[src/rtl/cdb_arbiter.sv]
// CDB arbiter: per-producer result FIFOs feeding a round-robin picker that
// issues one registered broadcast per cycle to the reservation stations and register file.
module cdb_arbiter #(
  parameter int NUM_REQ = 2,
  parameter int DEPTH   = 2,
  parameter int WIDTH   = 23
) (
  input  logic                     clock,
  input  logic                     reset_n,
  input  logic [NUM_REQ-1:0]       req_valid,
  input  logic [NUM_REQ*WIDTH-1:0] req_data,
  output logic [NUM_REQ-1:0]       req_ready,
  input  logic                     cdb_hold,
  output logic                     cdb_valid,
  output logic [WIDTH-1:0]         cdb_data,
  output logic [1:0]               grant_id,
  output logic                     rf_we,
  output logic [3:0]               rf_addr,
  output logic [15:0]              rf_data,
  output logic                     busy
);

  localparam int PW = $clog2(DEPTH);
  localparam int CW = $clog2(DEPTH + 1);

  logic [WIDTH-1:0]   mem_r    [NUM_REQ][DEPTH];
  logic [PW-1:0]      wr_ptr_r [NUM_REQ];
  logic [PW-1:0]      rd_ptr_r [NUM_REQ];
  logic [CW-1:0]      count_r  [NUM_REQ];
  logic [1:0]         rr_ptr_r;

  logic [NUM_REQ-1:0] eligible_s;
  logic [NUM_REQ-1:0] push_s;
  logic [NUM_REQ-1:0] pop_s;
  logic               found_s;
  logic               grant_s;
  logic [1:0]         win_idx_s;
  logic [1:0]         rr_next_s;
  logic [WIDTH-1:0]   head_s;

  // Per-FIFO status and handshake decode
  always_comb begin
    eligible_s = '0;
    req_ready  = '0;
    push_s     = '0;
    pop_s      = '0;
    for (int i = 0; i < NUM_REQ; i++) begin
      eligible_s[i] = (count_r[i] != CW'(0));
      req_ready[i]  = reset_n && (count_r[i] < CW'(DEPTH));
      push_s[i]     = req_valid[i] && req_ready[i];
      pop_s[i]      = grant_s && (win_idx_s == 2'(i));
    end
  end

  // Round-robin pick: scan from rr_ptr upward first, then wrap to the low indices
  always_comb begin
    found_s   = 1'b0;
    win_idx_s = 2'd0;
    head_s    = '0;
    for (int i = 0; i < NUM_REQ; i++) begin
      if (!found_s && eligible_s[i] && (2'(i) >= rr_ptr_r)) begin
        found_s   = 1'b1;
        win_idx_s = 2'(i);
        head_s    = mem_r[i][rd_ptr_r[i]];
      end else begin
        found_s = found_s;
      end
    end
    for (int i = 0; i < NUM_REQ; i++) begin
      if (!found_s && eligible_s[i]) begin
        found_s   = 1'b1;
        win_idx_s = 2'(i);
        head_s    = mem_r[i][rd_ptr_r[i]];
      end else begin
        found_s = found_s;
      end
    end
    grant_s = found_s && !cdb_hold;
    if (win_idx_s == 2'(NUM_REQ - 1)) begin
      rr_next_s = 2'd0;
    end else begin
      rr_next_s = win_idx_s + 2'd1;
    end
  end

  // FIFO storage; contents need no reset because counts gate visibility
  always_ff @(posedge clock) begin
    for (int i = 0; i < NUM_REQ; i++) begin
      if (push_s[i]) begin
        mem_r[i][wr_ptr_r[i]] <= req_data[i*WIDTH +: WIDTH];
      end
    end
  end

  // FIFO pointers and occupancy
  always_ff @(posedge clock) begin
    if (!reset_n) begin
      for (int i = 0; i < NUM_REQ; i++) begin
        wr_ptr_r[i] <= '0;
        rd_ptr_r[i] <= '0;
        count_r[i]  <= '0;
      end
    end else begin
      for (int i = 0; i < NUM_REQ; i++) begin
        if (push_s[i]) wr_ptr_r[i] <= wr_ptr_r[i] + PW'(1);
        if (pop_s[i])  rd_ptr_r[i] <= rd_ptr_r[i] + PW'(1);
        case ({push_s[i], pop_s[i]})
          2'b10:   count_r[i] <= count_r[i] + CW'(1);
          2'b01:   count_r[i] <= count_r[i] - CW'(1);
          default: count_r[i] <= count_r[i];
        endcase
      end
    end
  end

  // Registered broadcast; payload fields hold their last value between strobes
  always_ff @(posedge clock) begin
    if (!reset_n) begin
      rr_ptr_r  <= 2'd0;
      cdb_valid <= 1'b0;
      cdb_data  <= '0;
      grant_id  <= 2'd0;
      rf_we     <= 1'b0;
      rf_addr   <= 4'd0;
      rf_data   <= 16'd0;
    end else if (grant_s) begin
      rr_ptr_r  <= rr_next_s;
      cdb_valid <= 1'b1;
      cdb_data  <= head_s;
      grant_id  <= win_idx_s;
      rf_we     <= 1'b1;
      rf_addr   <= head_s[22:19];
      rf_data   <= head_s[15:0];
    end else begin
      cdb_valid <= 1'b0;
      rf_we     <= 1'b0;
    end
  end

  assign busy = (|eligible_s) || cdb_valid;

endmodule

[config.mk]
export PLATFORM = ihp-sg13g2
export DESIGN_NAME = cdb_arbiter
export DESIGN_NICKNAME = d
export VERILOG_FILES = /design/src/rtl/cdb_arbiter.sv
export SDC_FILE = /design/constraint.sdc
export NUM_CORES = 1
export LEC_CHECK = 0
export BUFFER_PORTS_ARGS = -buffer_cell sg13g2_buf_2
export CORE_MARGIN = 25
export CORE_UTILIZATION = 25
export DETAILED_ROUTE_END_ITERATION = 8
export PLACE_DENSITY = 0.51
export SYNTH_ARGS = -nofsm -noshare
export SYNTH_HDL_FRONTEND = slang
export SYNTH_SLANG_ARGS = --single-unit
[constraint.sdc]
create_clock -name clock -period 1.3 [get_ports clock]
set_input_delay 0.065 -clock clock [delete_from_list [all_inputs] [get_ports clock]]
set_output_delay 0.065 -clock clock [all_outputs]
set_load 0.01 [all_outputs]
# Word level (Yosys, flattened, before mapping)
# Memories as Yosys holds them, arrays and structs flattened.
# Index checks and enable logic that the tools add are counted.
# Widths: inputs -> output; s select.
[totals]
reg_bits = 48
latch_bits = 0
ram_bits = 100
romBits = 0
in_bits = 51
out_inout_bits = 50
word_cells = 139
memories = 4
[memory_table]
columns = ["name", "words", "word_bits", "read_ports", "rd_ports_with_merged_regs", "write_ports", "line", "rtl"]
rows = [
  ["mem_r", 2, 46, 2, 0, 2, "26", "logic [WIDTH-1:0] mem_r [NUM_REQ][DEPTH];"],
  ["count_r", 2, 2, 2, 0, 2, "29", "logic [CW-1:0] count_r [NUM_REQ];"],
  ["rd_ptr_r", 2, 1, 2, 0, 2, "28", "logic [PW-1:0] rd_ptr_r [NUM_REQ];"],
  ["wr_ptr_r", 2, 1, 2, 0, 2, "27", "logic [PW-1:0] wr_ptr_r [NUM_REQ];"],
]
[classes]
add_sub_neg = 9
multipliers = 0
div = 0
order_cmp = 10
eq_ne = 5
n_shift = 0
n_mux = 66
bitwise = 14
n_reduce_logical = 25
[ops]
columns = ["cell", "count"]
rows = [
  ["$mux 23", 12],
  ["$mux 46", 2],
  ["$demux 23 s1", 2],
  ["$mux 1", 41],
  ["$mux 2", 9],
  ["$logic_and 1x1->1", 14],
  ["$or 1x1->1", 10],
  ["$ge 2x2->1 const B", 4],
  ["$not 1->2", 4],
  ["$add 2x1->2 const B", 3],
  ["$eq 2x1->1 const B", 3],
  ["$reduce_or 2->1", 3],
  ["$add 1x1->1 const B", 4],
  ["$eq 2x2->1 const B", 2],
  ["$ge 1x2->1 const A", 2],
  ["$logic_not 1->1", 4],
  ["$lt 2x1->1 const B", 2],
  ["$lt 2x2->1 const B", 2],
  ["$reduce_bool 2->1", 2],
  ["$sub 2x1->2 const B", 2],
  ["$logic_not 2->1", 1],
  ["$logic_or 1x1->1", 1],
]

# Longest topological paths before layout
# Gate-level depths: netlist (run 1).
# An unclocked memory read counts as a cell.
[depth]
word_depth = 23
ltp_mapped = 7
depth_no_buf = 4

# Least setup slack after synthesis (run 1)
# OpenSTA, ideal clock, no wires.
[synth_timing]
path_type = "reg2reg"
startpoint = "mem count_r[0][1] in the netlist's numbering"
endpoint = "mem rd_ptr_r[0][1] in the netlist's numbering"
setup_time_ns = 0.117
arrival_ns = 0.861
t_required_ns = 1.183
setup_slack_ns = 0.322
path_stages_with_launch = 7
n_path_buf = 2
synth_period_minus_slack_ns = 0.978
path_cell_list = "dfrbpq_1 or2_1 buf_4 a221oi_1 buf_2 mux2_1 and2_1"
[synth_lines]
columns = ["element", "line"]
rows = [
  ["from (decl)", "29"],
  ["to (decl)", "28"],
]

==> results.toml, run 1 <==
[status]
status = "finished with violations"
violations = "fanout limit"

[final_layout]
utilization_pct = 34.2
syn_to_final_growth_pct = 35.2
final_cells = 751
final_area_um2 = 14300
nets = 802
diodes = 0
drive_gt1_share_pct = 22.2

[synth]
synth.distinct_cells = 31
ys_seq_area_share_pct = 58.2
yosysTopAreaCell = "dfrbpq_1"
syn_inst = 446
synthTopCellsByCount = "mux2_1, dfrbpq_1, buf_1, a22oi_1, o21ai_1"
synth_top_area_share_pct = 58.2
yosys-top-cells-area = "dfrbpq_1, mux2_1, a22oi_1"
syn_area_um2 = 10600
avgSynthCellArea_um2 = 23.8
ys_warn_count = 1
yosys_most_used_dff = "dfrbpq_1"
yosysMostFrequentCell = "mux2_1"
ys_ff_latch = 126

[drt]
drcViolationCount = 0
drt_iter0_markers = 116
wl_metal3_um = 10300
drtPass1Iterations = 4
vias = 3838
wl_metal2_um = 10600
route.metal4.wl_um = 73
drt_wl_total_um = 21000
routedWlPerCell_um = 27.9
top_layer_used = "Metal5"
routed_via_density = 5.11
ant_nets = 0

[clock_tree]
hold_buffers = 46
clk_latency_ns = 0.36
clkSinkCount = 126
cts.clk_slew.worst_paths_ns = 0.02
cts_setup_buffers = 0
cts_inserted_buffers = 49
cts_max_level = 5
post_cts_resized = 0
cts-root-buf = "buf_8"
tritoncts = "built"
cts_buffer_depth = 3

[grt]
overflow = 0
grt_pass1_vias = 4443
grt_max_degree = 17
grtUsageTotal_pct = 4.33
grt_pass1_wl_um = 31400
antenna_found_initial = 0

[sta]
drv_fanout = 1
maxSlewHeadroom_pct = 84.1
maxSlewViolCount = 0
worstMarginPinSlew_ns = 0.398
post-route-min-period_ns = 1.19
fin_crit_sh_pct = 91.5
fin_tns_setup_ns = 0
fmax_mhz = 840
clock_skew_ns = 0.00690
setup_viol = 0
hold_viol = 0
grt_setup_unrepaired = "false"

[worst_setup_path]
crit_path_start = "count_r[0][1]$_SDFFCE_PN0P_"
critical_path_arrival_ns = 1.43
rr_worst_depth = 4
cp-endpoint = "count_r[1][0]$_DFFE_PP_"
r2r-end = "count_r[1][0]$_DFFE_PP_"
reg2reg_from = "count_r[0][1]$_SDFFCE_PN0P_"
start_kind = "flop"
cp_num_cells = 4
rrSetupSlack_ns = 0.11
required_ns = 1.54
crit_path_cell_trace = "or2_1 -> a221oi_1 -> xnor2_1 -> and2_1"
cp-end-kind = "flop"
critPathMaxStageDelay_ns = 0.36
cp_num_buf_inv = 0
slowest_stage = "a221oi_1"
cp_top_family = "compound AO/OA/AOI/OAI gates"
critPathMaxFanout = 6
crit_type = "reg -> reg"

[die]
dieArea_um2 = 65600
coreArea_um2 = 41900
fp-row-count = 54
num_tap_cells = 0
die_h_um = 256
die_w_um = 256
initial_core_util_pct = 25.3
ios = 101

[power]
p_leak_nw = 1830
ir_drop_mv = 18.1
powerDensity_nw_per_um2 = 1150

[hold_path]
hp-class = "in -> reg"

[placement]
place.gp.congestion = 0.563
dpl.hpwl_um = 16100
dp_cells = 654
placed_cell_area_um2 = 12100
numPortBuffers = 99

[job]
drv_cap = 0
## registers in the layout (all words and copies together), names as in the netlist
register	cells
mem_r	92
cdb_data	23
count_r	4
rd_ptr_r	2
wr_ptr_r	2
grant_id	1
rf_we	1
rr_ptr_r	1
## cell usage in the layout, fill, tap and decap left out, types with 2 or more instances in the layout
master and count:
a22oi_1 24, inv_1 6, nor2_2 2, tiehi 126, nor2b_1 4, xnor2_1 4, dfrbpq_1 126, nor2_1 2
a21oi_1 16, mux2_1 139, o21ai_1 17, dlygate4sd3_1 46, nand3_1 11, buf_2 108, buf_4 2, nand2b_1 2
buf_16 16, xor2_1 3, and2_1 9, nor2b_2 2, buf_1 27, buf_8 35, or2_1 2, and3_1 2
a221oi_1 2, nand2_1 12
## worst reg2reg max path, stage delays in order, from the launching register on
cell and delay (ns):
dfrbpq_1 0.22, or2_1 0.18, a221oi_1 0.36, xnor2_1 0.19, and2_1 0.12
## metal layers
metal	GRT usage [%]	vias to the layer above
Metal1	-	2147
Metal2	9.89	1661
Metal3	7.63	28
Metal4	0	2
Metal5	0	-
## cell type report
cell class	count	area, µm²
Multi-Input combinational cell	258	3710
Sequential cell	126	6170
Clock inverter	2	10.9
Fill cell	2645	27600
Tie cell	127	922
Timing Repair Buffer	185	2000
Clock buffer	49	1500
Inverter	4	21.8
## report_power, final
group | switching (W) | internal [W]
logic | 0.00141 | 0.00189
registers | 0.000643 | 0.00751
clock network | 0.00144 | 0.00364
total | 0.00349 | 0.0130
## stage by stage
step                hold slack (ns)  setup slack [ns]  power [W]
detailed placement            0.264             0.135     0.0114
global placement              0.265             0.165     0.0114
floorplan                     0.194             0.322     0.0105
global route                 0.0148            0.0207     0.0173
finish                       0.0312             0.110     0.0165
CTS                          0.0153             0.117     0.0167
## logic make-up after synthesis
family	Yosys count	share of synthesized area [%]
muxes	139	23.8
DFF	126	58.2
AOI/OAI and AO/OA	60	5.67
buffers and inverters	60	6.74
and+or+nand+nor	52	4.57
xor gates and xnor gates	7	0.958
other	2	0.137
## worst min path at each step
| stage | start | endpoint | slack [ns] | depth (start not counted) |
|---|---|---|---|---|
| CTS | req_valid[0] | mem_r[0][28]$_DFFE_PP_ | 0.02 | 4 |
| global placement | req_data[30] | mem_r[0][53]$_DFFE_PP_ | 0.27 | 2 |
| finish | req_valid[0] | mem_r[0][28]$_DFFE_PP_ | 0.03 | 4 |
| detailed placement | req_data[30] | mem_r[0][53]$_DFFE_PP_ | 0.26 | 2 |
| floorplan | req_data[10] | mem_r[0][10]$_DFFE_PP_ | 0.19 | 1 |
| global route | req_valid[0] | mem_r[0][28]$_DFFE_PP_ | 0.01 | 4 |
No activity file was read; power rests on OpenSTA's default activity.
==> run 2, diff against run 1 <==
CORE_UTILIZATION = 35   (was 25)
PLACE_DENSITY = 0.64   (was 0.51)
SETUP_SLACK_MARGIN = 0.3   (was default)
==> run 2 against run 1 <==
Net effect:
- the flow still finishes with violations (fanout limit)
- hold slack worse by 0.0064 ns
- largest cell class unchanged
- critical path type unchanged
- register-to-register slack better by 0.12 ns
- final cell count up 4.7%
- clock-buffer cell count unchanged
- combinational power up 12%
- sequential cell count unchanged
==> results.toml, run 2 (synthesis gave the netlist of run 1 again) <==
[status]
status = "finished with violations"
violations = "fanout limit"

[final_layout]
multiInputGateArea_um2 = 3730
drive_gt1_share_pct = 25.7
nets = 837
mostFrequentLayoutCells = "mux2_1, tiehi, dfrbpq_1, buf_2, buf_8"
ff_latch_area_um2 = 6180
largest_reg_flops = 92
layout_commonest_cell = "mux2_1"
syn_to_final_growth_pct = 40.5
diodes = 0
nFillCells = 1576

[power]
p_leak_nw = 1040
powerDensity_nw_per_um2 = 1140
ir_drop_mv = 13.5

[sta]
worstMarginPinSlew_ns = 0.267
maxSlewViolCount = 0
grt_setup_unrepaired = "true"
post-route-min-period_ns = 1.07
clock_skew_ns = 0.00844
fmax_mhz = 937
drv_fanout = 1
setup_viol = 0
setup_slack_ns = 0.233
fin_crit_sh_pct = 82.1
hold_viol = 0
fin_tns_setup_ns = 0
maxSlewHeadroom_pct = 89.4
holdWs_ns = 0.0248

[placement]
numPortBuffers = 99
dpl.hpwl_um = 15400
place.gp.congestion = 0.530
dpl_worst_slack_ns = 0.132

[worst_setup_path]
critPathMaxFanout = 8
critical_path_arrival_ns = 1.31
required_ns = 1.54
start_kind = "flop"
cp-end-kind = "flop"
crit_type = "reg -> reg"

[die]
coreArea_um2 = 29500
ios = 101
die_h_um = 224
fp-row-count = 45
die_w_um = 224
dieArea_um2 = 50200
num_tap_cells = 0
initial_core_util_pct = 36.0

[drt]
routed_via_density = 5.22
vias = 4102
drt_wl_total_um = 21200
drcViolationCount = 0
ant_nets = 0
routedWlPerCell_um = 27.0
drtPass1Iterations = 4
drt_iter0_markers = 131

[grt]
antenna_found_initial = 0
overflow = 0
grt_max_degree = 17
grt_pass1_vias = 4508
grt_pass1_wl_um = 31500
grtUsageTotal_pct = 5.49

[job]
drv_cap = 0

[clock_tree]
cts-root-buf = "buf_8"
cts_buffer_depth = 3
cts.clk_slew.worst_paths_ns = 0.02
cts_max_level = 5
tritoncts = "built"
clk_latency_ns = 0.37
clkSinkCount = 126
cts_inserted_buffers = 49

[hold_path]
hp-class = "in -> reg"
[run 2: changes by cell type in the layout (fill, tap and decap cells not counted), sizes merged]
cell	before	now
buf	188	223
[run 2: cell type report]
type | count | share of cell area, %
Clock buffer | 49 | 10.1
Tie cell | 127 | 6.18
Multi-Input combinational cell | 258 | 25.0
Clock inverter | 2 | 0.0730
Timing Repair Buffer | 220 | 17.1
Sequential cell | 126 | 41.5
Inverter | 4 | 0.146
[run 2: routing by layer]
metal	wire [µm]	global-route usage, %	vias to the layer above
Metal1	-	-	2229
Metal2	11700	13.4	1831
Metal3	9340	8.98	42
Metal4	203	0	0
Metal5	0	0	-
[run 2: critical path, stage by stage (launching register included)]
cell      delay, ns
dfrbpq_2       0.20
or2_1          0.16
a221oi_1       0.27
buf_4          0.21
a22oi_1        0.06
nand2_1        0.05
[run 2: final timing paths]
path	from	endpoint	slack (ns)	depth (start not counted)
max reg2reg	count_r[0][0]$_SDFFCE_PN0P_	cdb_data[8]$_SDFFE_PN0P_	0.23	5
max	count_r[0][0]$_SDFFCE_PN0P_	cdb_data[8]$_SDFFE_PN0P_	0.23	5
min	req_valid[0]	count_r[0][1]$_SDFFCE_PN0P_	0.02	4
min reg2reg	cdb_data[10]$_SDFFE_PN0P_	cdb_data[10]$_SDFFE_PN0P_	0.31	2
[run 2: where the power goes]
group / total [W] / switching, W / internal, W
clock network: 0.00507 / 0.00142 / 0.00364
logic: 0.00370 / 0.00149 / 0.00220
registers: 0.00816 / 0.000648 / 0.00752
[run 2: metrics by stage]
step | cell area (µm²) | util, % | std cells | total power [W]
4_1_cts | 14600 | 49.6 | 765 | 0.0168
3_5_place_dp | 12100 | 41.2 | 651 | 0.0114
2_1_floorplan | 11500 | - | 571 | 0.0105
5_1_grt | 14900 | 50.6 | 786 | 0.0176
6_report | 14900 | 50.6 | 786 | 0.0169
3_3_place_gp | 12100 | 41.2 | 651 | 0.0113
[run 2: repair_timing]
item | CTS | global route
setup endpoints to repair | 118 | 62
cloned | 0 | 0
hold buffers | 46 | 0
gates resized for setup | 21 | 25
endpoints found under the hold margin | 92 | 0
pin swaps | 10 | 25
setup buffers | 17 | 21
==> run 3, diff against run 2 <==
PLACE_DENSITY = 0.66   (was 0.64)
clock period = 0.9 ns   (was 1.3 ns; I/O delays follow)
==> run 3 against run 2 <==
Net effect:
- the run ends with fanout limit, setup timing unresolved
- via count increased by 4.0%
- die area did not move
- final area up 9.2%
- critical path depth decreased by 1
- clock power rose by 46%
- critical path type is now reg -> out
- highest routed layer unchanged
==> results.toml, run 3 (synthesis gave the netlist of run 1 again) <==
[sta]
setup_slack_ns = -0.179
maxSlewHeadroom_pct = 92.7
maxSlewViolCount = 0
drv_fanout = 1
worstMarginPinSlew_ns = 0.182
clock_skew_ns = 0.00646
fin_crit_sh_pct = 120
hold_viol = 0
fmax_mhz = 927
grt_setup_unrepaired = "true"
setup_viol = 126
post-route-min-period_ns = 1.08

[final_layout]
nets = 873
syn_to_final_growth_pct = 53.4
diodes = 0
largest_reg_flops = 92
layout_commonest_cell = "mux2_1"
drive_gt1_share_pct = 30.2
mostFrequentLayoutCells = "mux2_1, tiehi, buf_8, dfrbpq_1, buf_2"

[power]
powerDensity_nw_per_um2 = 1610
total_power_w = 0.0262
ir_drop_mv = 19.2
p_leak_nw = 1000

[clock_tree]
cts-root-buf = "buf_8"
clkSinkCount = 126
clk_latency_ns = 0.36
tritoncts = "built"
cts_buffer_depth = 3
cts_inserted_buffers = 49
cts_max_level = 5
cts.clk_slew.worst_paths_ns = 0.03

[placement]
dpl_worst_slack_ns = -0.0748
numPortBuffers = 99
place.gp.congestion = 0.575
dpl.hpwl_um = 16100

[die]
coreArea_um2 = 29500
die_w_um = 224
num_tap_cells = 0
die_h_um = 224
fp-row-count = 45
ios = 101
dieArea_um2 = 50200
initial_core_util_pct = 36.0

[drt]
drt_wl_total_um = 22800
ant_nets = 0
drt_iter0_markers = 218
vias = 4265
routedWlPerCell_um = 27.7
drtPass1Iterations = 4
drcViolationCount = 0
routed_via_density = 5.18

[worst_setup_path]
cpMostUsedCell = "buf_2"
crit_path_cell_trace = "nor4_2 -> buf_2 -> nand2b_1 -> buf_2"
start_kind = "flop"
critPathMaxFanout = 2
critical_path_arrival_ns = 1.03
cp-end-kind = "output pin"
cp_num_buf_inv = 2
cp_top_family = "simple AND/OR/NAND/NOR gates"
crit_type = "reg -> out"
slowest_stage = "dfrbpq_2"
required_ns = 0.85
critPathMaxStageDelay_ns = 0.19

[grt]
grt_max_degree = 17
grt_use_metal2_pct = 15.1
top_usage_layer = "Metal2"
grtUsageTotal_pct = 5.99
overflow = 0
grtUsagemetal3_pct = 9.41
antenna_found_initial = 0
grt_pass1_wl_um = 34500
use_metal4_pct = 0
grt_pass1_vias = 4812

[hold_path]
hp-class = "in -> reg"

[job]
drv_cap = 0

[status]
violations = "fanout limit, setup timing"
status = "finished with violations"
## run 3: cell types whose count changed in the layout (fill, tap and decap cells not counted), sizes merged
cell,change
buf,+37
dlygate4sd3,+1
## run 3: layout make-up
class,instances,area (µm²)
clock buffer,51,1520
timing repair buffer,256,3830
inverter,4,21.8
tie,127,922
multi-input combinational,258,3750
sequential,126,6230
fill,1485,13200
clock inverter,2,10.9
## run 3: tightest hold or removal path: cells and delay by family
family / cells / cell delay [ns]
compound gates: 2 / 0.14
buf+inv: 1 / 0.08
simple gates: 1 / 0.07
## run 3: per-stage QoR
step | hold WS (ns) | TNS, ns | instances | utilization (%) | area (µm²)
floorplan | 0.173 | -0.988 | 571 | - | 11700
CTS | 0.0101 | -7.75 | 806 | 54.1 | 15900
detailed placement | 0.238 | -2.22 | 675 | 42.8 | 12600
global placement | 0.239 | -0.992 | 675 | 42.8 | 12600
finish | 0.0138 | -12.68 | 824 | 55.2 | 16300
global route | 0.0225 | -19.41 | 824 | 55.2 | 16300
## run 3: worst paths after layout
kind	from	to	slack (ns)	cells past startpoint
max	count_r[0][1]$_SDFFCE_PN0P_	busy	-0.18	4
min	req_valid[1]	count_r[1][1]$_DFFE_PP_	0.01	4
max reg2reg	count_r[0][1]$_SDFFCE_PN0P_	cdb_data[1]$_SDFFE_PN0P_	-0.16	7
min reg2reg	grant_id[0]$_SDFFE_PN0P_	grant_id[0]$_SDFFE_PN0P_	0.31	2
## run 3: timing repair
action                                  4_1_cts  5_1_grt
resized for setup                            81       28
pin swaps                                    27       27
hold buffers                                 47        0
hold endpoints to repair                     94        0
setup buffers                                31       18
endpoints found under the setup margin      175      175
## run 3: where the power goes
| group | internal [W] | switching [W] | total, W |
|---|---|---|---|
| clock | 0.00529 | 0.00211 | 0.00740 |
| combinational | 0.00440 | 0.00243 | 0.00683 |
| sequential | 0.0109 | 0.00109 | 0.0120 |
| total | 0.0206 | 0.00563 | 0.0262 |
## run 3: per-layer routing
metal	vias to the layer above	part of all wire, %	wire length, µm
Metal5	-	0	0
Metal4	0	1.4	318
Metal3	63	42	9600
Metal2	1913	57	12900
Metal1	2289	-	-
